### src/rtl/if_stage_bp.sv
// -----------------------------------------------------------------------------
// if_stage_bp : instruction-fetch stage of the 16-bit pipelined core.
//
// Owns the PC and drives the instruction-memory address. A table of 2-bit
// saturating counters predicts conditional branches at fetch time. The fetched
// instruction, its PC and the prediction are registered into the IF/ID
// boundary. The stage honours stall, flush/redirect and HALT.
//
// Ports:
//   clk              in   rising-edge clock for all state
//   reset            in   synchronous, active-high
//   stall            in   hold PC and IF/ID
//   flush            in   mispredict/redirect from execute
//   redirect_pc      in   correct next PC, valid with flush
//   update           in   resolved-branch predictor update strobe
//   update_pc        in   PC of the resolved branch
//   update_taken     in   actual branch outcome
//   imem_addr        out  instruction-memory address (= pc, combinational)
//   imem_data        in   asynchronous-read instruction at imem_addr
//   instr_ID         out  IF/ID instruction
//   pc_ID            out  PC of instr_ID
//   valid_ID         out  instr_ID is a real instruction
//   predict_taken_ID out  fetch-time prediction for instr_ID
//   halted           out  fetch frozen by HALT
// -----------------------------------------------------------------------------
module if_stage_bp #(
  parameter int unsigned PC_W      = 8,
  parameter int unsigned INSTR_W   = 16,
  parameter int unsigned BHT_IDX_W = 4,
  parameter logic [3:0]  BR_OPC    = 4'hC,
  parameter logic [3:0]  HALT_OPC  = 4'hF
) (
  input  logic               clk,
  input  logic               reset,
  input  logic               stall,
  input  logic               flush,
  input  logic [PC_W-1:0]    redirect_pc,
  input  logic               update,
  input  logic [PC_W-1:0]    update_pc,
  input  logic               update_taken,
  output logic [PC_W-1:0]    imem_addr,
  input  logic [INSTR_W-1:0] imem_data,
  output logic [INSTR_W-1:0] instr_ID,
  output logic [PC_W-1:0]    pc_ID,
  output logic               valid_ID,
  output logic               predict_taken_ID,
  output logic               halted
);

  localparam int unsigned BHT_DEPTH = 1 << BHT_IDX_W;

  logic [PC_W-1:0]    pc_r;
  logic [1:0]         bht_r [BHT_DEPTH];

  logic               is_br_s;
  logic               is_halt_s;
  logic               pred_s;
  logic [PC_W-1:0]    next_seq_s;
  logic [1:0]         upd_ctr_s;

  logic [PC_W-1:0]    pc_nxt_s;
  logic [INSTR_W-1:0] instr_nxt_s;
  logic [PC_W-1:0]    pc_id_nxt_s;
  logic               valid_nxt_s;
  logic               pred_nxt_s;
  logic               halted_nxt_s;

  assign imem_addr = pc_r;

  // Decode the fetched word and look up the predictor (pre-update value).
  always_comb begin
    is_br_s    = (imem_data[15:12] == BR_OPC);
    is_halt_s  = (imem_data[15:12] == HALT_OPC);
    pred_s     = is_br_s & bht_r[pc_r[BHT_IDX_W-1:0]][1];
    next_seq_s = pc_r + {{(PC_W-1){1'b0}}, 1'b1};
  end

  // Next PC / IF/ID selection: flush > halted > stall > normal fetch.
  always_comb begin
    pc_nxt_s     = pc_r;
    instr_nxt_s  = instr_ID;
    pc_id_nxt_s  = pc_ID;
    valid_nxt_s  = valid_ID;
    pred_nxt_s   = predict_taken_ID;
    halted_nxt_s = halted;
    if (flush) begin
      pc_nxt_s     = redirect_pc;
      instr_nxt_s  = {INSTR_W{1'b0}};
      pc_id_nxt_s  = {PC_W{1'b0}};
      valid_nxt_s  = 1'b0;
      pred_nxt_s   = 1'b0;
      halted_nxt_s = 1'b0;
    end else if (halted) begin
      // Frozen: bubbles flow into IF/ID unless decode is stalling.
      if (!stall) begin
        instr_nxt_s = {INSTR_W{1'b0}};
        pc_id_nxt_s = {PC_W{1'b0}};
        valid_nxt_s = 1'b0;
        pred_nxt_s  = 1'b0;
      end else begin
        instr_nxt_s = instr_ID;
      end
    end else if (stall) begin
      pc_nxt_s = pc_r;
    end else begin
      instr_nxt_s = imem_data;
      pc_id_nxt_s = pc_r;
      valid_nxt_s = 1'b1;
      pred_nxt_s  = pred_s;
      if (is_halt_s) begin
        // HALT itself proceeds to decode; the PC stops on it.
        halted_nxt_s = 1'b1;
        pc_nxt_s     = pc_r;
      end else begin
        pc_nxt_s = pred_s ? imem_data[PC_W-1:0] : next_seq_s;
      end
    end
  end

  // PC, IF/ID boundary and halt flag registers.
  always_ff @(posedge clk) begin
    if (reset) begin
      pc_r             <= {PC_W{1'b0}};
      instr_ID         <= {INSTR_W{1'b0}};
      pc_ID            <= {PC_W{1'b0}};
      valid_ID         <= 1'b0;
      predict_taken_ID <= 1'b0;
      halted           <= 1'b0;
    end else begin
      pc_r             <= pc_nxt_s;
      instr_ID         <= instr_nxt_s;
      pc_ID            <= pc_id_nxt_s;
      valid_ID         <= valid_nxt_s;
      predict_taken_ID <= pred_nxt_s;
      halted           <= halted_nxt_s;
    end
  end

  // Saturating increment/decrement of the counter being trained.
  always_comb begin
    upd_ctr_s = bht_r[update_pc[BHT_IDX_W-1:0]];
    if (update_taken) begin
      if (upd_ctr_s != 2'b11) begin
        upd_ctr_s = upd_ctr_s + 2'b01;
      end else begin
        upd_ctr_s = 2'b11;
      end
    end else begin
      if (upd_ctr_s != 2'b00) begin
        upd_ctr_s = upd_ctr_s - 2'b01;
      end else begin
        upd_ctr_s = 2'b00;
      end
    end
  end

  // Branch history table; training ignores stall, flush and halt.
  always_ff @(posedge clk) begin
    if (reset) begin
      for (int i = 0; i < BHT_DEPTH; i++) begin
        bht_r[i] <= 2'b01;
      end
    end else if (update) begin
      bht_r[update_pc[BHT_IDX_W-1:0]] <= upd_ctr_s;
    end
  end

endmodule

### config.mk
export PLATFORM = ihp-sg13g2
export DESIGN_NAME = if_stage_bp
export DESIGN_NICKNAME = d
export VERILOG_FILES = /design/src/rtl/if_stage_bp.sv
export SDC_FILE = /design/constraint.sdc
export NUM_CORES = 1
export LEC_CHECK = 0
export BUFFER_PORTS_ARGS = -buffer_cell sg13g2_buf_4
export CORE_UTILIZATION = 45
export DETAILED_ROUTE_END_ITERATION = 10
export HOLD_SLACK_MARGIN = 0.03
export PLACE_DENSITY = 0.67
export SLEW_MARGIN = 0
export SYNTH_ARGS = -nofsm -noshare
export SYNTH_HDL_FRONTEND = slang
export SYNTH_SLANG_ARGS = --single-unit
### constraint.sdc
create_clock -name clk -period 1.7 [get_ports clk]
set_input_delay 0.255 -clock clk [delete_from_list [all_inputs] [get_ports clk]]
set_output_delay 0.255 -clock clk [all_outputs]
set_load 0.02 [all_outputs]
### ihp-sg13g2_excerpts/config.mk
# From ihp-sg13g2/config.mk (excerpt)
# The design's config.mk overrides what is set with ?=.
export DONT_USE_CELLS += \
sg13g2_lgcp_1 \
sg13g2_sighold \
sg13g2_slgcp_1 \
sg13g2_dfrbp_2
export IO_PLACER_V ?= Metal2
export IO_PLACER_H ?= Metal3
export MIN_ROUTING_LAYER    ?= Metal2
export MAX_ROUTING_LAYER    ?= Metal5
### ihp-sg13g2_excerpts/tech.lef
# From ihp-sg13g2/lef/sg13g2_tech.lef (excerpt)
LAYER Metal1
  TYPE ROUTING ;
  DIRECTION HORIZONTAL ;
  PITCH 0.42 ;
  WIDTH 0.16 ;
END Metal1
LAYER Metal2
  TYPE ROUTING ;
  DIRECTION VERTICAL ;
  PITCH 0.48 ;
  WIDTH 0.20 ;
END Metal2
LAYER Metal3
  TYPE ROUTING ;
  DIRECTION HORIZONTAL ;
  PITCH 0.42 ;
  WIDTH 0.20 ;
END Metal3
LAYER Metal4
  TYPE ROUTING ;
  DIRECTION VERTICAL ;
  PITCH 0.48 ;
  WIDTH 0.20 ;
END Metal4
LAYER Metal5
  TYPE ROUTING ;
  DIRECTION HORIZONTAL ;
  PITCH 0.42 ;
  WIDTH 0.20 ;
END Metal5
# From ihp-sg13g2/lef/sg13g2_stdcell.lef (excerpt)
SITE CoreSite
  CLASS CORE ;
  SIZE 0.48 BY 3.78 ;
END CoreSite
### ihp-sg13g2_excerpts/setRC.tcl
# From ihp-sg13g2/setRC.tcl (excerpt)
# Resistance in kohm and capacitance in pF, per um of wire. Final timing uses extracted values instead.
set_layer_rc -layer Metal2 -resistance 2.53519E-03 -capacitance 1.69121E-04
set_layer_rc -layer Metal3 -resistance 1.54329E-03 -capacitance 1.82832E-04
set_layer_rc -layer Metal4 -resistance 6.31424E-04 -capacitance 1.66454E-04
set_layer_rc -layer Metal5 -resistance 6.84051E-04 -capacitance 8.57431E-05
set_wire_rc -signal -resistance 2.07259E-03 -capacitance 1.73072E-04
set_wire_rc -clock -resistance 2.48603E-03 -capacitance 1.44812E-04
### ihp-sg13g2_excerpts/cells.lib
/* Excerpt of the cell library that the flow read, with its values unchanged. Cells: for some kinds
   of gate, the type with the most total area after synthesis of run 1. It also covers part of the
   worst setup path after layout of run 1. Delay tables are given for some arcs of that path. Where
   several tables fit an arc's edges, the slowest sets its delay; tables that set no delay on this
   path are left out. Further tables are examples, with their first few index points only.
   Everything else is left out. */
/* ihp-sg13g2/lib/sg13g2_stdcell_typ_1p20V_25C.lib */
library (sg13g2_stdcell_typ_1p20V_25C) {
  delay_model : table_lookup;
  capacitive_load_unit (1,pf);
  leakage_power_unit : "1pW";
  time_unit : "1ns";
  voltage_unit : "1V";
  input_threshold_pct_fall : 50;
  input_threshold_pct_rise : 50;
  nom_temperature : 25;
  nom_voltage : 1.2;
  output_threshold_pct_fall : 50;
  output_threshold_pct_rise : 50;
  slew_lower_threshold_pct_fall : 20;
  slew_lower_threshold_pct_rise : 20;
  slew_upper_threshold_pct_fall : 80;
  slew_upper_threshold_pct_rise : 80;
  operating_conditions (sg13g2_stdcell_typ_1p20V_25C) {
    process : 1;
    temperature : 25;
    voltage : 1.2;
  }
  lu_table_template (TIMING_DELAY_7x7ds1) {
    variable_1 : input_net_transition;
    variable_2 : total_output_net_capacitance;
  }
  power_lut_template (passive_POWER_7x1ds1) {
    variable_1 : input_transition_time;
  }
  cell (sg13g2_and4_1) {
    area : 14.5152;
    pin (X) {
      direction : "output";
      function : "(A*B*C*D)";
      timing () {
        related_pin : "A";
        timing_sense : positive_unate;
        timing_type : combinational;
        cell_fall (TIMING_DELAY_7x7ds1) {
          index_1 ("0.0186, 0.0966, 0.174, 0.3294, 0.6408, 1.263, 2.5074");
          index_2 ("0.001, 0.0234, 0.039, 0.0648, 0.108, 0.18, 0.3");
          values ( \
            "0.0635453, 0.120534, 0.155371, 0.21257, 0.308107, 0.466955, 0.731735", \
            "0.0992837, 0.157571, 0.192563, 0.249784, 0.345322, 0.50417, 0.770305", \
            "0.12202, 0.182192, 0.217401, 0.274805, 0.370172, 0.529001, 0.793828", \
            "0.154092, 0.218794, 0.254021, 0.311256, 0.4069, 0.565896, 0.83096", \
            "0.195591, 0.268556, 0.304799, 0.361965, 0.457321, 0.615744, 0.880699", \
            "0.246705, 0.334222, 0.371727, 0.429846, 0.525374, 0.68388, 0.947813", \
            "0.300851, 0.410616, 0.453989, 0.516298, 0.612589, 0.772187, 1.03728" \
          );
        }
      }
    }
    pin (A) {
      direction : "input";
      capacitance : 0.00236977;
    }
    pin (B) {
      direction : "input";
      capacitance : 0.00249579;
    }
    pin (C) {
      direction : "input";
      capacitance : 0.00249119;
    }
    pin (D) {
      direction : "input";
      capacitance : 0.00249915;
    }
  }
  cell (sg13g2_dfrbpq_1) {
    area : 48.9888;
    cell_leakage_power : 510.516;
    pin (Q) {
      direction : "output";
      function : "IQ";
    }
    pin (CLK) {
      direction : "input";
      capacitance : 0.00276968;
      internal_power () {
        rise_power (passive_POWER_7x1ds1) {
          index_1 ("0.0186, 0.0966");
          values ( \
            "0.0110468, 0.0106605" \
          );
        }
      }
    }
    pin (D) {
      direction : "input";
      capacitance : 0.00141962;
    }
    pin (RESET_B) {
      direction : "input";
      capacitance : 0.00508666;
    }
    ff (IQ,IQN) {
      clear : "RESET_B'";
      clocked_on : "CLK";
      next_state : "D";
    }
  }
  cell (sg13g2_mux2_1) {
    area : 18.144;
    cell_leakage_power : 246.339;
    pin (X) {
      direction : "output";
      function : "(!S*A0)+(S*A1)";
    }
    pin (A0) {
      direction : "input";
      capacitance : 0.00278055;
    }
    pin (A1) {
      direction : "input";
      capacitance : 0.00288461;
    }
    pin (S) {
      direction : "input";
      capacitance : 0.00505031;
    }
  }
  cell (sg13g2_mux4_1) {
    area : 38.1024;
    pin (X) {
      direction : "output";
      function : "(A0*(!S0*!S1))+(A1*(S0*!S1))+(A2*(!S0*S1))+(A3*(S0*S1))";
      timing () {
        related_pin : "S0";
        timing_sense : negative_unate;
        timing_type : combinational;
        when : "(A2 * !A3 * S1)";
        cell_fall (TIMING_DELAY_7x7ds1) {
          index_1 ("0.0186, 0.0966, 0.174, 0.3294, 0.6408, 1.263, 2.5074");
          index_2 ("0.001, 0.0234, 0.039, 0.0648, 0.108, 0.18, 0.3");
          values ( \
            "0.194835, 0.275779, 0.316005, 0.376246, 0.473544, 0.633285, 0.898353", \
            "0.234428, 0.315231, 0.355565, 0.416041, 0.513167, 0.672991, 0.938279", \
            "0.259685, 0.3404, 0.380296, 0.440952, 0.538142, 0.697789, 0.963171", \
            "0.296848, 0.377372, 0.417106, 0.477745, 0.574825, 0.734406, 0.999884", \
            "0.352369, 0.433161, 0.472763, 0.533236, 0.630368, 0.789764, 1.05485", \
            "0.432988, 0.514317, 0.554269, 0.61458, 0.711835, 0.871289, 1.13639", \
            "0.545097, 0.628162, 0.66899, 0.729649, 0.827378, 0.987331, 1.25271" \
          );
        }
      }
    }
    pin (A0) {
      direction : "input";
      capacitance : 0.0027824;
    }
    pin (A1) {
      direction : "input";
      capacitance : 0.00275974;
    }
    pin (A2) {
      direction : "input";
      capacitance : 0.00278105;
    }
    pin (A3) {
      direction : "input";
      capacitance : 0.00284281;
    }
    pin (S0) {
      direction : "input";
      capacitance : 0.00824878;
    }
    pin (S1) {
      direction : "input";
      capacitance : 0.00501805;
    }
  }
  cell (sg13g2_nor2_1) {
    area : 7.2576;
    cell_leakage_power : 82.9235;
    pin (Y) {
      direction : "output";
      function : "!(A+B)";
    }
    pin (A) {
      direction : "input";
      capacitance : 0.00304068;
    }
    pin (B) {
      direction : "input";
      capacitance : 0.00291906;
    }
  }
  cell (sg13g2_nor4_1) {
    area : 10.8864;
    pin (Y) {
      direction : "output";
      function : "!(A+B+C+D)";
      timing () {
        related_pin : "B";
        timing_sense : negative_unate;
        timing_type : combinational;
        cell_rise (TIMING_DELAY_7x7ds1) {
          index_1 ("0.0186, 0.0966, 0.174, 0.3294, 0.6408, 1.263, 2.5074");
          index_2 ("0.001, 0.0234, 0.039, 0.0648, 0.108, 0.18, 0.3");
          values ( \
            "0.110973, 0.377816, 0.561058, 0.863887, 1.37066, 2.21586, 3.62286", \
            "0.136035, 0.404107, 0.587948, 0.891238, 1.39861, 2.24406, 3.65119", \
            "0.152795, 0.425111, 0.609337, 0.912966, 1.42021, 2.26533, 3.6744", \
            "0.176436, 0.465207, 0.650311, 0.954239, 1.46609, 2.30749, 3.71512", \
            "0.20601, 0.536736, 0.730395, 1.03846, 1.54689, 2.39279, 3.80151", \
            "0.242056, 0.649116, 0.865109, 1.19216, 1.71385, 2.56176, 3.97013", \
            "0.303205, 0.820733, 1.07775, 1.44935, 2.01475, 2.89457, 4.31428" \
          );
        }
      }
    }
    pin (A) {
      direction : "input";
      capacitance : 0.00298675;
    }
    pin (B) {
      direction : "input";
      capacitance : 0.003003;
    }
    pin (C) {
      direction : "input";
      capacitance : 0.00297233;
    }
    pin (D) {
      direction : "input";
      capacitance : 0.00283259;
    }
  }
}
Word-level counts from Yosys, hierarchy flattened --
Memories as Yosys holds them, arrays and structs flattened. A register that Yosys moved wholly into a read port is not among the register bits. Cells that the tools add are included.
Storage, ports and cells: memory bits (read-only) 0, memories kept 1, latch bits 0, memory bits (writable) 32, logic and storage cells 53, flip-flop bits (word level) 35, output and inout bits 35
Cells by class: div/mod/pow operators 0, mux-type cells 32, shift-type cells 0, bitwise operators 1, add/sub/neg operators 3, reduce and logical (&&, ||, !) cells 4, multipliers 0, eq/ne operators 6, order comparisons 0
Memory list:
- bht_r | depth 16, width 2, read ports 2, clocked after memory_dff 1, write ports 16, RTL line 53 | logic [1:0] bht_r [BHT_DEPTH];
Operators by type and width (number):
- $mux 8 | 8
- $mux 16 | 3
- $mux 1 | 14
- $mux 4 | 3
- $add 8x1->8 const B | 1
- $eq 4x4->1 const B | 2
- $mux 2 | 4
- $ne 2x2->1 const B | 3
- $reduce_or 2->1 | 2
- $reduce_and 3->1 | 1
- $add 2x1->2 const B | 1
- $ne 2x1->1 const B | 1
- $reduce_bool 2->1 | 1
- $sub 2x1->2 const B | 1
- $and 1x1->1 | 1

Longest topological paths before layout --
Gate-level depths: netlist of run 1.
word-level depth 9, mapped depth 8, mapped depth without buffers 5

Worst setup path after synthesis of run 1 --
OpenSTA, ideal clock, no wires.
path kind register to register, start point register with a tool-made name, end point register with a tool-made name, arrival time 0.978 ns, setup slack 0.600 ns, required time 1.578 ns, cell stages (with the launch flop) 8, period minus slack after synthesis 1.100 ns, path through dfrbpq_1 -> buf_8 -> mux4_1 -> or2_1 -> and4_1 -> buf_4 -> o21ai_1 -> and4_1

Use of the excerpt's cells after synthesis of run 1 --
Instances and area:
- dfrbpq_1 | number 71, total area 3478.2 um^2
- mux2_1 | number 21, total area 381.0 um^2
- mux4_1 | number 10, total area 381.0 um^2
- nor2_1 | number 49, total area 355.6 um^2
- and4_1 | number 4, total area 58.1 um^2
- nor4_1 | number 4, total area 43.5 um^2
- types not in the excerpt (26) | number 253, total area 2415.9 um^2
- all cells | number 412, total area 7113.4 um^2

Slew, load and delay along the final worst setup path of run 1 --
Loads are pin plus wire capacitance. Wire resistance can move a delay away from a plain table lookup.
Start of the path: path kind register to register, launch clock arrival 0.3292 ns
Arcs:
- dfrbpq_1 | timing arc CLK to Q, edge in and out rise to rise, wire delay to the input 0.0000 ns, input slew 0.0333 ns, fanout 8, load capacitance 0.0518 pF, arc delay 0.3068 ns, arrival at the output 0.6360 ns
- mux4_1 | timing arc S0 to X, edge in and out rise to fall, wire delay to the input 0.0015 ns, input slew 0.2144 ns, fanout 1, load capacitance 0.0049 pF, arc delay 0.2832 ns, arrival at the output 0.9208 ns
- or2_1 | timing arc B to X, edge in and out fall to fall, wire delay to the input 0.0000 ns, input slew 0.0458 ns, fanout 2, load capacitance 0.0077 pF, arc delay 0.1165 ns, arrival at the output 1.0372 ns
- and4_1 | timing arc A to X, edge in and out fall to fall, wire delay to the input 0.0001 ns, input slew 0.0404 ns, fanout 5, load capacitance 0.0204 pF, arc delay 0.1229 ns, arrival at the output 1.1602 ns
- buf_1 | timing arc A to X, edge in and out fall to fall, wire delay to the input 0.0002 ns, input slew 0.0761 ns, fanout 6, load capacitance 0.0266 pF, arc delay 0.1399 ns, arrival at the output 1.3004 ns
- nor4_1 | timing arc B to Y, edge in and out fall to rise, wire delay to the input 0.0006 ns, input slew 0.0886 ns, fanout 1, load capacitance 0.0029 pF, arc delay 0.1559 ns, arrival at the output 1.4569 ns
- nand3b_1 | timing arc A_N to Y, edge in and out rise to rise, wire delay to the input 0.0000 ns, input slew 0.1180 ns, fanout 1, load capacitance 0.0023 pF, arc delay 0.0979 ns, arrival at the output 1.5548 ns
At the end point: arrival time 1.5548 ns, required time 1.9131 ns, setup slack 0.3582 ns

==> flow_metrics.tcl, run 1 <==
set metrics [dict create \
    outcome "finished with violations" \
    violations "fanout limit" \
    place.gp.congestion 0.469 \
    postCtsSetupBuffers 0 \
    die_y_um 161 \
    slew_headroom_pct 86.5 \
    drc 0 \
    htreeDepth 4 \
    placed_area_um2 8450 \
    portBuffers 68 \
    setup_violations 0 \
    yosys-top-cells-area "dfrbpq_1 (49%), mux4_1 (5.4%), mux2_1 (5.4%)" \
    fin_crit_sh_pct 78.9 \
    syn_area_per_cell_um2 17.3 \
    critPathKind "register to register" \
    area_delta_synth_final_pct 25.0 \
    drv_slew 0 \
    dieArea_um2 25800 \
    antenna_cells 0 \
    min_path_cells 3 \
    cts-root-buf "buf_4" \
    hold_viol 0 \
    clk_pin_slew_ns 0.03 \
    grt_util_all_layers_pct 7.34 \
    grt_first_pass_wirelength_um 21500 \
    grt_overflow 0 \
    synthesis.area_um2 7110 \
    rsz0062_at_grt "no" \
    p_per_area_nw_per_um2 428 \
    final_area_um2 8890 \
    drv_fanout 1 \
    rows 32 \
    worst-path-max-fanout 8 \
    taps 0 \
    first_pass_iters 4 \
    pin_count 73 \
    top_layer "Metal5" \
    p_total_mw 3.80 \
    cts_hold_buf 0 \
    insertion_delay_ns 0.33 \
    synth_cells 412 \
    antenna_found_initial 0 \
    first_global_vias 3307 \
    ant_nets 0 \
    layout_min_cycle_time_ns 1.34 \
    dr_wl_metal4_um 204 \
    wl_um 13600 \
    crit_path_end_kind "register" \
    drt-metal2-wl_um 7250 \
    numCtsBuffers 17 \
    ys_types 32 \
    vias 3277 \
    cap_violations 0 \
    nets 604 \
    worstHoldPathType "input port to register" \
    die_x_um 161 \
    drive_gt1_share_pct 16.2 \
    avgViaCountPerCell 5.72 \
    start_util_pct 46.9 \
    clkSinkCount 71 \
    fmax_mhz 745 \
    wl_metal3_um 6100 \
    yosysWarnings 1 \
    synth_top_area_share_pct 48.9 \
    dpl.hpwl_um 10900 \
    worst_pin_slew_ns 0.339 \
    r2r_cells 6 \
    ys_seq_area_share_pct 48.9 \
    wl_per_cell_um 23.7 \
    tns_ns 0 \
    yosys.area.top_type "dfrbpq_1" \
    skew_ns 0.00430 \
    crit_required_ns 1.91 \
    start_kind "register" \
    clk_path_buf_depth 2 \
    drt_iter0_drc 134 \
    synth_seq_cells 71 \
    ctsResizeCount 0 \
    ir_drop_mv 24.2 \
    cts_tree "built" \
    leakagePower_nw 442 \
    grt_max_degree 17 \
    synth_ff_type "dfrbpq_1" \
    core_area_um2 15200 \
    arrival_ns 1.55 \
]
-- metal layers --
| metal | vias up | global-route usage, % |
|---|---|---|
| Metal5 | - | 0 |
| Metal4 | 2 | 0.105 |
| Metal3 | 45 | 11.7 |
| Metal2 | 1477 | 18.3 |
| Metal1 | 1753 | - |
-- stage by stage --
stage	instances	util [%]	hold WS [ns]	setup slack, ns
5_1_grt	573	58.7	0.0928	0.257
3_3_place_gp	547	55.8	0.296	0.340
3_5_place_dp	547	55.8	0.301	0.315
2_1_floorplan	482	-	0.281	0.600
4_1_cts	573	58.7	0.0968	0.361
6_report	573	58.7	0.115	0.358
-- sequential cells by signal, summed over array words and instances (netlist names), named ones only --
| name | count |
|---|---|
| imem_addr | 8 |
| valid_ID | 1 |
| halted | 1 |
| instr_ID | 16 |
| pc_ID | 8 |
| bht_r | 32 |
| predict_taken_ID | 1 |
-- worst paths after layout --
kind	startpoint	slack [ns]	endpoint
worst max-delay path	register	0.36	imem_addr[5]$_SDFFE_PP0P_
worst min-delay path	imem_data[8]	0.11	instr_ID[8]$_SDFFE_PP0N_
worst max register to register	register	0.36	imem_addr[5]$_SDFFE_PP0P_
worst min register to register	predict_taken_ID$_SDFFE_PP0N_	0.30	predict_taken_ID$_SDFFE_PP0N_
-- cell type report --
class	instances	area, µm²
Fill cell	806	6260
Sequential cell	71	3480
Multi-Input combinational cell	294	3180
Timing Repair Buffer	98	1210
Tie cell	71	515
Clock buffer	17	392
Inverter	13	74.4
Clock inverter	9	49.0
-- placed cells by master (no fill, tap or decap) --
cell type  Yosys  final
or2_1         20     20
nand3_1       15     15
or4_1          1      1
nand3b_1       1      1
mux4_1        10     10
mux2_1        21     21
buf_1         16     29
o21ai_1       28     28
tiehi          1     71
xnor2_1        6      6
nor4_2         1      1
buf_2          6      1
nand2b_1       4      4
nor2_1        49     49
nor3_2         2      2
xor2_1         1      1
inv_2          2      2
dfrbpq_1      71     71
a22oi_1       24     24
and2_1        11     11
nor3_1        17     17
nor4_1         4      4
buf_4          6     69
nor2b_1       12     12
nor2_2         1      1
nand2_1       31     31
nand4_1       12     12
buf_8          5     16
nand2b_2       1      1
inv_1         11     20
a21oi_1       18     18
and4_1         4      4
-- power breakdown --
group / switching (mW) / internal [mW] / total, mW
Clock: 0.473 / 0.724 / 1.20
Sequential: 0.0302 / 2.27 / 2.30
Combinational: 0.158 / 0.148 / 0.306
Total: 0.661 / 3.14 / 3.80
-- cell usage after synthesis (10+ instances only) --
library cell   n
nor2b_1       12
dfrbpq_1      71
mux2_1        21
nand4_1       12
inv_1         11
nor3_1        17
mux4_1        10
buf_1         16
a21oi_1       18
nand2_1       31
o21ai_1       28
nor2_1        49
or2_1         20
nand3_1       15
and2_1        11
a22oi_1       24
-- logic make-up after synthesis --
family / Yosys count / share of synthesized area [%]
DFF: 71 / 48.9
buffers and inverters: 46 / 6.33
AOI/OAI and AO/OA: 70 / 9.53
and+or+nand+nor: 186 / 23.0
other: 1 / 0.102
muxes: 31 / 10.7
xor gates and xnor gates: 7 / 1.43
-- worst max-delay path: stages, from the launching register on --
cell	delay [ns]
dfrbpq_1	0.31
mux4_1	0.28
or2_1	0.12
and4_1	0.12
buf_1	0.14
nor4_1	0.16
nand3b_1	0.10
No activity file was read; power rests on OpenSTA's default activity.
==> run 2: changes to the inputs <==
Settings changed: ABC_AREA set to 1, PLACE_DENSITY 0.67 to 0.7.
Clock period 1.7 ns to 1.1 ns, I/O delays scaled along.
==> run 2 against run 1 <==
  * The run ends with fanout limit, setup timing unresolved
  * Power up 61%
  * Largest power group unchanged
  * Sequential cell count unchanged
  * First-iteration DRC count increased by 46%
  * Sequential power is 54% higher
  * Critical path type unchanged
  * Critical endpoint is now imem_addr[6]$_SDFFE_PP0P_
  * Synthesized cell count grew 9.5%
  * Worst hold slack got worse by 0.051 ns
  * Fmax rose by 13%
  * Worst setup slack got worse by 0.45 ns
  * Combinational power up 110%
  * Area after synthesis shrank 5.1%
  * Wire length grew 6.6%
==> flow_metrics.tcl, run 2 <==
set metrics [dict create \
    leakagePower_nw 394 \
    ys_seq_area_share_pct 51.5 \
    yosys-top-cells-area "dfrbpq_1 (52%), nand2_1 (8.5%), nor2_1 (7.3%)" \
    first_global_vias 3821 \
    yosys.area.top_type "dfrbpq_1" \
    wl_metal3_um 5930 \
    clk_path_buf_depth 2 \
    rsz0062_at_grt "yes" \
    nets 701 \
    syn_area_per_cell_um2 15.0 \
    portBuffers 68 \
    yosysWarnings 1 \
    setup_violations 15 \
    avgViaCountPerCell 5.36 \
    ant_nets 0 \
    final_common_cell "buf_4" \
    cts-root-buf "buf_4" \
    fin_ws_ns -0.0925 \
    synth_cells 451 \
    grt_max_degree 17 \
    arrival_ns 1.41 \
    dpl.hpwl_um 11600 \
    synth_seq_cells 71 \
    rows 32 \
    cpMaxStageDelayCell "dfrbpq_2" \
    insertion_delay_ns 0.34 \
    dr_wl_metal4_um 828 \
    start_util_pct 45.8 \
    start_kind "register" \
    skew_ns 0.00692 \
    ir_drop_mv 7.34 \
    die_x_um 158 \
    crit_path_end_kind "register" \
    violations "fanout limit, setup timing" \
    cts_tree "built" \
    taps 0 \
    die_y_um 158 \
    drv_slew 0 \
    largestRegisters "bht_r: 32 flops, instr_ID: 16 flops" \
    critical-path-max-stage-delay_ns 0.22 \
    worstHoldPathType "input port to register" \
    numCtsBuffers 17 \
    slew_headroom_pct 92.2 \
    critPathKind "register to register" \
    pin_count 73 \
    antenna_found_initial 0 \
    grt_util_all_layers_pct 8.55 \
    layout_min_cycle_time_ns 1.19 \
    layout_common_cells "buf_4 (77), nand2_1 (74), tiehi (71), dfrbpq_1 (66), nor2_1 (63)" \
    p_per_area_nw_per_um2 647 \
    dp_cells 627 \
    core_area_um2 14700 \
    clk_pin_slew_ns 0.04 \
    wl_per_cell_um 21.4 \
    outcome "finished with violations" \
    synth_most_common_cell "nand2_1" \
    cap_violations 0 \
    ys_top_cells_by_count "nand2_1 (79), dfrbpq_1 (71), nor2_1 (68)" \
    area_delta_synth_final_pct 40.4 \
    worst_pin_slew_ns 0.195 \
    worstPathCellList "buf_8 -> nand2_1 -> nand3_1 -> nand2_1 -> nand2_1 -> nand3_1 -> nand2_2 -> nand2_2 -> buf_2 -> nand2_1 -> nand3_1 -> nand2_1 -> a21oi_1" \
    ys_types 28 \
    largest_reg_flops 32 \
    synth_top_area_share_pct 51.5 \
    first_pass_iters 4 \
    antenna_cells 0 \
    fin_cells 676 \
    p_total_mw 6.13 \
    place.gp.congestion 0.528 \
    drt_iter0_drc 196 \
    worst-path-max-fanout 6 \
    path_common_cell "nand2_1" \
    drt-metal2-wl_um 7690 \
    wl_um 14500 \
    fmax_mhz 839 \
    clkSinkCount 71 \
    drv_fanout 1 \
    htreeDepth 4 \
    largest_register "bht_r" \
    synth_ff_type "dfrbpq_1" \
    fin_crit_sh_pct 108 \
    drive_gt1_share_pct 24.0 \
    grt_overflow 0 \
    crit_required_ns 1.32 \
    pre_cts_ws_ns -0.204 \
    drc 0 \
    dieArea_um2 24800 \
    synthesis.area_um2 6750 \
    hold_viol 0 \
    final_util_pct 64.3 \
    grt_first_pass_wirelength_um 23800 \
    vias 3623 \
]
run 2: changes by cell type in the layout (fill, tap and decap cells not counted), sizes merged, moves of 17 or more:
cell and change:
nand2 +53, a21oi +28, or2 -19, o21ai -21, nor2 +22, dlygate4sd3 +17
inv +33, a22oi +18, nand3 +19, buf +31, nor3 -18, mux2 -21
run 2: cells by family after synthesis:
family                 share of synthesized area [%]
XOR/XNOR                                        1.29
buffers and inverters                           6.42
AO/OA/AOI/OAI                                   14.9
flip-flops                                      51.5
other                                          0.107
AND/OR/NAND/NOR                                 25.8
run 2: final timing paths:
check	startpoint	to	slack [ns]	depth (start not counted)
max	register	imem_addr[6]$_SDFFE_PP0P_	-0.09	13
min	redirect_pc[5]	imem_addr[5]$_SDFFE_PP0P_	0.06	3
max reg2reg	register	imem_addr[6]$_SDFFE_PP0P_	-0.09	13
min reg2reg	bht_r[14][0]$_SDFFCE_PN1P_	bht_r[14][0]$_SDFFCE_PN1P_	0.29	2
run 2: critical path, delay by kind of cell, from the launching register on:
kind	cells	cell delay (ns)
compound gates	1	0.05
buf+inv	2	0.20
simple gates	10	0.59
flops	1	0.22
run 2: stage by stage:
step | hold slack, ns | setup TNS (ns) | area (µm²)
finish | 0.0644 | -1.00 | 9480
global route | 0.0372 | -5.37 | 9480
floorplan | 0.266 | 0 | 7280
detailed placement | 0.282 | -6.83 | 8610
global placement | 0.279 | -5.36 | 8610
CTS | 0.0406 | -0.805 | 9450
run 2: layout make-up:
class                   count  area, µm²
clock inverters             9       49.0
inverters                  46        263
repair buffers            140       1830
flip-flops and latches     71       3490
fillers                   752       5270
tie cells                  71        515
clock buffers              23        435
multi-input cells         316       2900
run 2: repair_timing:
item / CTS / global route
gates cloned: 0 / 0
endpoints found under the setup margin: 14 / 44
setup buffers: 0 / 0
gates resized for setup: 17 / 7
hold endpoints to repair: 17 / 0
pin swaps: 3 / 6
hold buffers: 17 / 0
run 2: power by group:
| part | total (mW) | internal, mW | switching [mW] |
|---|---|---|---|
| Clock | 1.95 | 1.18 | 0.765 |
| Sequential | 3.55 | 3.51 | 0.0382 |
| Combinational | 0.639 | 0.299 | 0.340 |
| Total | 6.13 | 4.99 | 1.14 |
run 2: routing by layer:
metal / vias up / share of wire [%] / GRT usage, %
Metal3: 110 / 41 / 12.3
Metal4: 2 / 5.7 / 0.701
Metal5: - / 0 / 0
Metal2: 1596 / 53 / 22.4
Metal1: 1915 / - / -
==> run 3: changes to the inputs <==
Settings changed: CTS_BUF_LIST set to sg13g2_buf_4.
==> run 3 against run 2 <==
  * Critical path type unchanged
  * Worst setup slack got worse by 0.0086 ns
  * Cell count decreased by 2.5%
  * Largest power group unchanged
  * Sequential cell count unchanged
  * Register-to-register slack about the same
  * Final area decreased by 4.6%
  * Combinational power decreased by 6.3%
  * Via count decreased by 2.0%
  * Wire length decreased by 1.3%
  * The run still ends with fanout limit, setup timing unresolved
==> flow_metrics.tcl, run 3 (synthesis gave the netlist of run 2 again) <==
set metrics [dict create \
    largest_reg_flops 32 \
    drt_iter0_drc 161 \
    grt_overflow 0 \
    antenna_found_initial 0 \
    critPathKind "register to register" \
    violations "fanout limit, setup timing" \
    fin_crit_sh_pct 109 \
    vias 3552 \
    rows 32 \
    worst_pin_slew_ns 0.189 \
    insertion_delay_ns 0.29 \
    crit_path_end_kind "register" \
    slew_headroom_pct 92.5 \
    wl_um 14300 \
    drc 0 \
    leakagePower_nw 408 \
    tns_ns -1.05 \
    p_total_mw 5.40 \
    taps 0 \
    layout_common_cells "buf_4 (92), nand2_1 (74), tiehi (71), nor2_1 (63), dfrbpq_1 (63)" \
    drv_fanout 1 \
    numCtsBuffers 17 \
    dr_wl_metal4_um 692 \
    ant_nets 0 \
    antenna_cells 0 \
    grt_first_pass_wirelength_um 23200 \
    wl_per_cell_um 21.6 \
    final_common_cell "buf_4" \
    drt-metal2-wl_um 7630 \
    avgViaCountPerCell 5.39 \
    critical-path-max-stage-delay_ns 0.23 \
    core_area_um2 14700 \
    skew_ns 0.00822 \
    place.gp.congestion 0.528 \
    clk_path_buf_depth 2 \
    clkSinkCount 71 \
    hold_viol 0 \
    dpl.hpwl_um 11600 \
    worstPathCellList "buf_8 -> nand2_1 -> nand3_1 -> nand2_1 -> nand2_1 -> nand3_1 -> nand2_2 -> nand2_2 -> buf_2 -> o21ai_1 -> nand3_1 -> a21oi_2" \
    crit_required_ns 1.27 \
    postCtsSetupBuffers 0 \
    worst-path-max-fanout 4 \
    cap_violations 0 \
    dieArea_um2 24800 \
    start_kind "register" \
    cts-root-buf "buf_4" \
    grt_util_all_layers_pct 8.35 \
    start_util_pct 45.8 \
    outcome "finished with violations" \
    setup_violations 15 \
    portBuffers 68 \
    pin_count 73 \
    fillers 795 \
    wl_metal3_um 5940 \
    nets 684 \
    die_x_um 158 \
    arrival_ns 1.37 \
    ir_drop_mv 4.38 \
    htreeDepth 4 \
    drive_gt1_share_pct 24.7 \
    worstHoldPathType "input port to register" \
    first_global_vias 3760 \
    top_layer "Metal4" \
    cpMaxStageDelayCell "dfrbpq_2" \
    p_per_area_nw_per_um2 597 \
    clk_pin_slew_ns 0.05 \
    area_delta_synth_final_pct 33.9 \
    first_pass_iters 4 \
    layout_min_cycle_time_ns 1.20 \
    largest_register "bht_r" \
    drv_slew 0 \
    rsz0062_at_grt "yes" \
    cts_tree "built" \
    grt_max_degree 17 \
    fin_ws_ns -0.101 \
    largestRegisters "bht_r: 32 flops, instr_ID: 16 flops" \
    cts_hold_buf 0 \
    final_util_pct 61.3 \
    fmax_mhz 833 \
    die_y_um 158 \
]
## run 3: cell types whose count changed in the layout (fill, tap and decap cells not counted), moves of 3 or more
| cell | previous run | this run |
|---|---|---|
| dlygate4sd3_1 | 17 | 0 |
| buf_8 | 22 | 6 |
| inv_1 | 50 | 56 |
| buf_4 | 77 | 92 |
| dfrbpq_1 | 66 | 63 |
| dfrbpq_2 | 5 | 8 |
| buf_1 | 39 | 34 |
## run 3: worst paths after layout
| check | to | slack, ns | startpoint | cells past startpoint |
|---|---|---|---|---|
| worst min-delay path | instr_ID[8]$_SDFFE_PP0N_ | 0.07 | imem_data[8] | 3 |
| worst max register to register | imem_addr[2]$_SDFFE_PP0P_ | -0.10 | register | 12 |
| worst min register to register | bht_r[14][0]$_SDFFCE_PN1P_ | 0.29 | bht_r[14][0]$_SDFFCE_PN1P_ | 2 |
| worst max-delay path | imem_addr[2]$_SDFFE_PP0P_ | -0.10 | register | 12 |
## run 3: per-layer routing
| layer | GRT usage (%) | vias up |
|---|---|---|
| Metal1 | - | 1881 |
| Metal2 | 21.2 | 1572 |
| Metal3 | 12.5 | 99 |
| Metal4 | 0.701 | 0 |
| Metal5 | 0 | - |
## run 3: critical path: cells and delay by family, from the launching register on
kind / cells / cell delay [ns]
buffers and inverters: 2 / 0.19
and+or+nand+nor: 8 / 0.53
AOI/OAI and AO/OA: 2 / 0.13
DFF: 1 / 0.23
## run 3: through the flow
stage               hold WS, ns  instance area [µm²]  cells  setup WS [ns]
finish                   0.0652                 9040    659         -0.101
global route             0.0329                 9040    659         -0.223
CTS                      0.0479                 9010    659        -0.0811
detailed placement        0.282                 8610    627         -0.204
global placement          0.279                 8610    627         -0.157
floorplan                 0.266                 7280    521         0.0131
## run 3: cell type report
type,count,area (µm²),share of cell area (%)
multi-input cells,316,2890,32.0
inverters,46,263,2.91
tie cells,71,515,5.70
repair buffers,123,1550,17.1
clock inverters,15,81.6,0.903
flip-flops and latches,71,3490,38.6
clock buffers,17,247,2.73
## run 3: power breakdown
group | switching [mW] | internal, mW
clock network | 0.658 | 0.604
registers | 0.0381 | 3.50
logic | 0.334 | 0.265
total | 1.03 | 4.37
## run 3: timing repair
item | in CTS | in global routing
setup endpoints to repair | 16 | 44
pin swaps | 3 | 0
resized for setup | 16 | 8
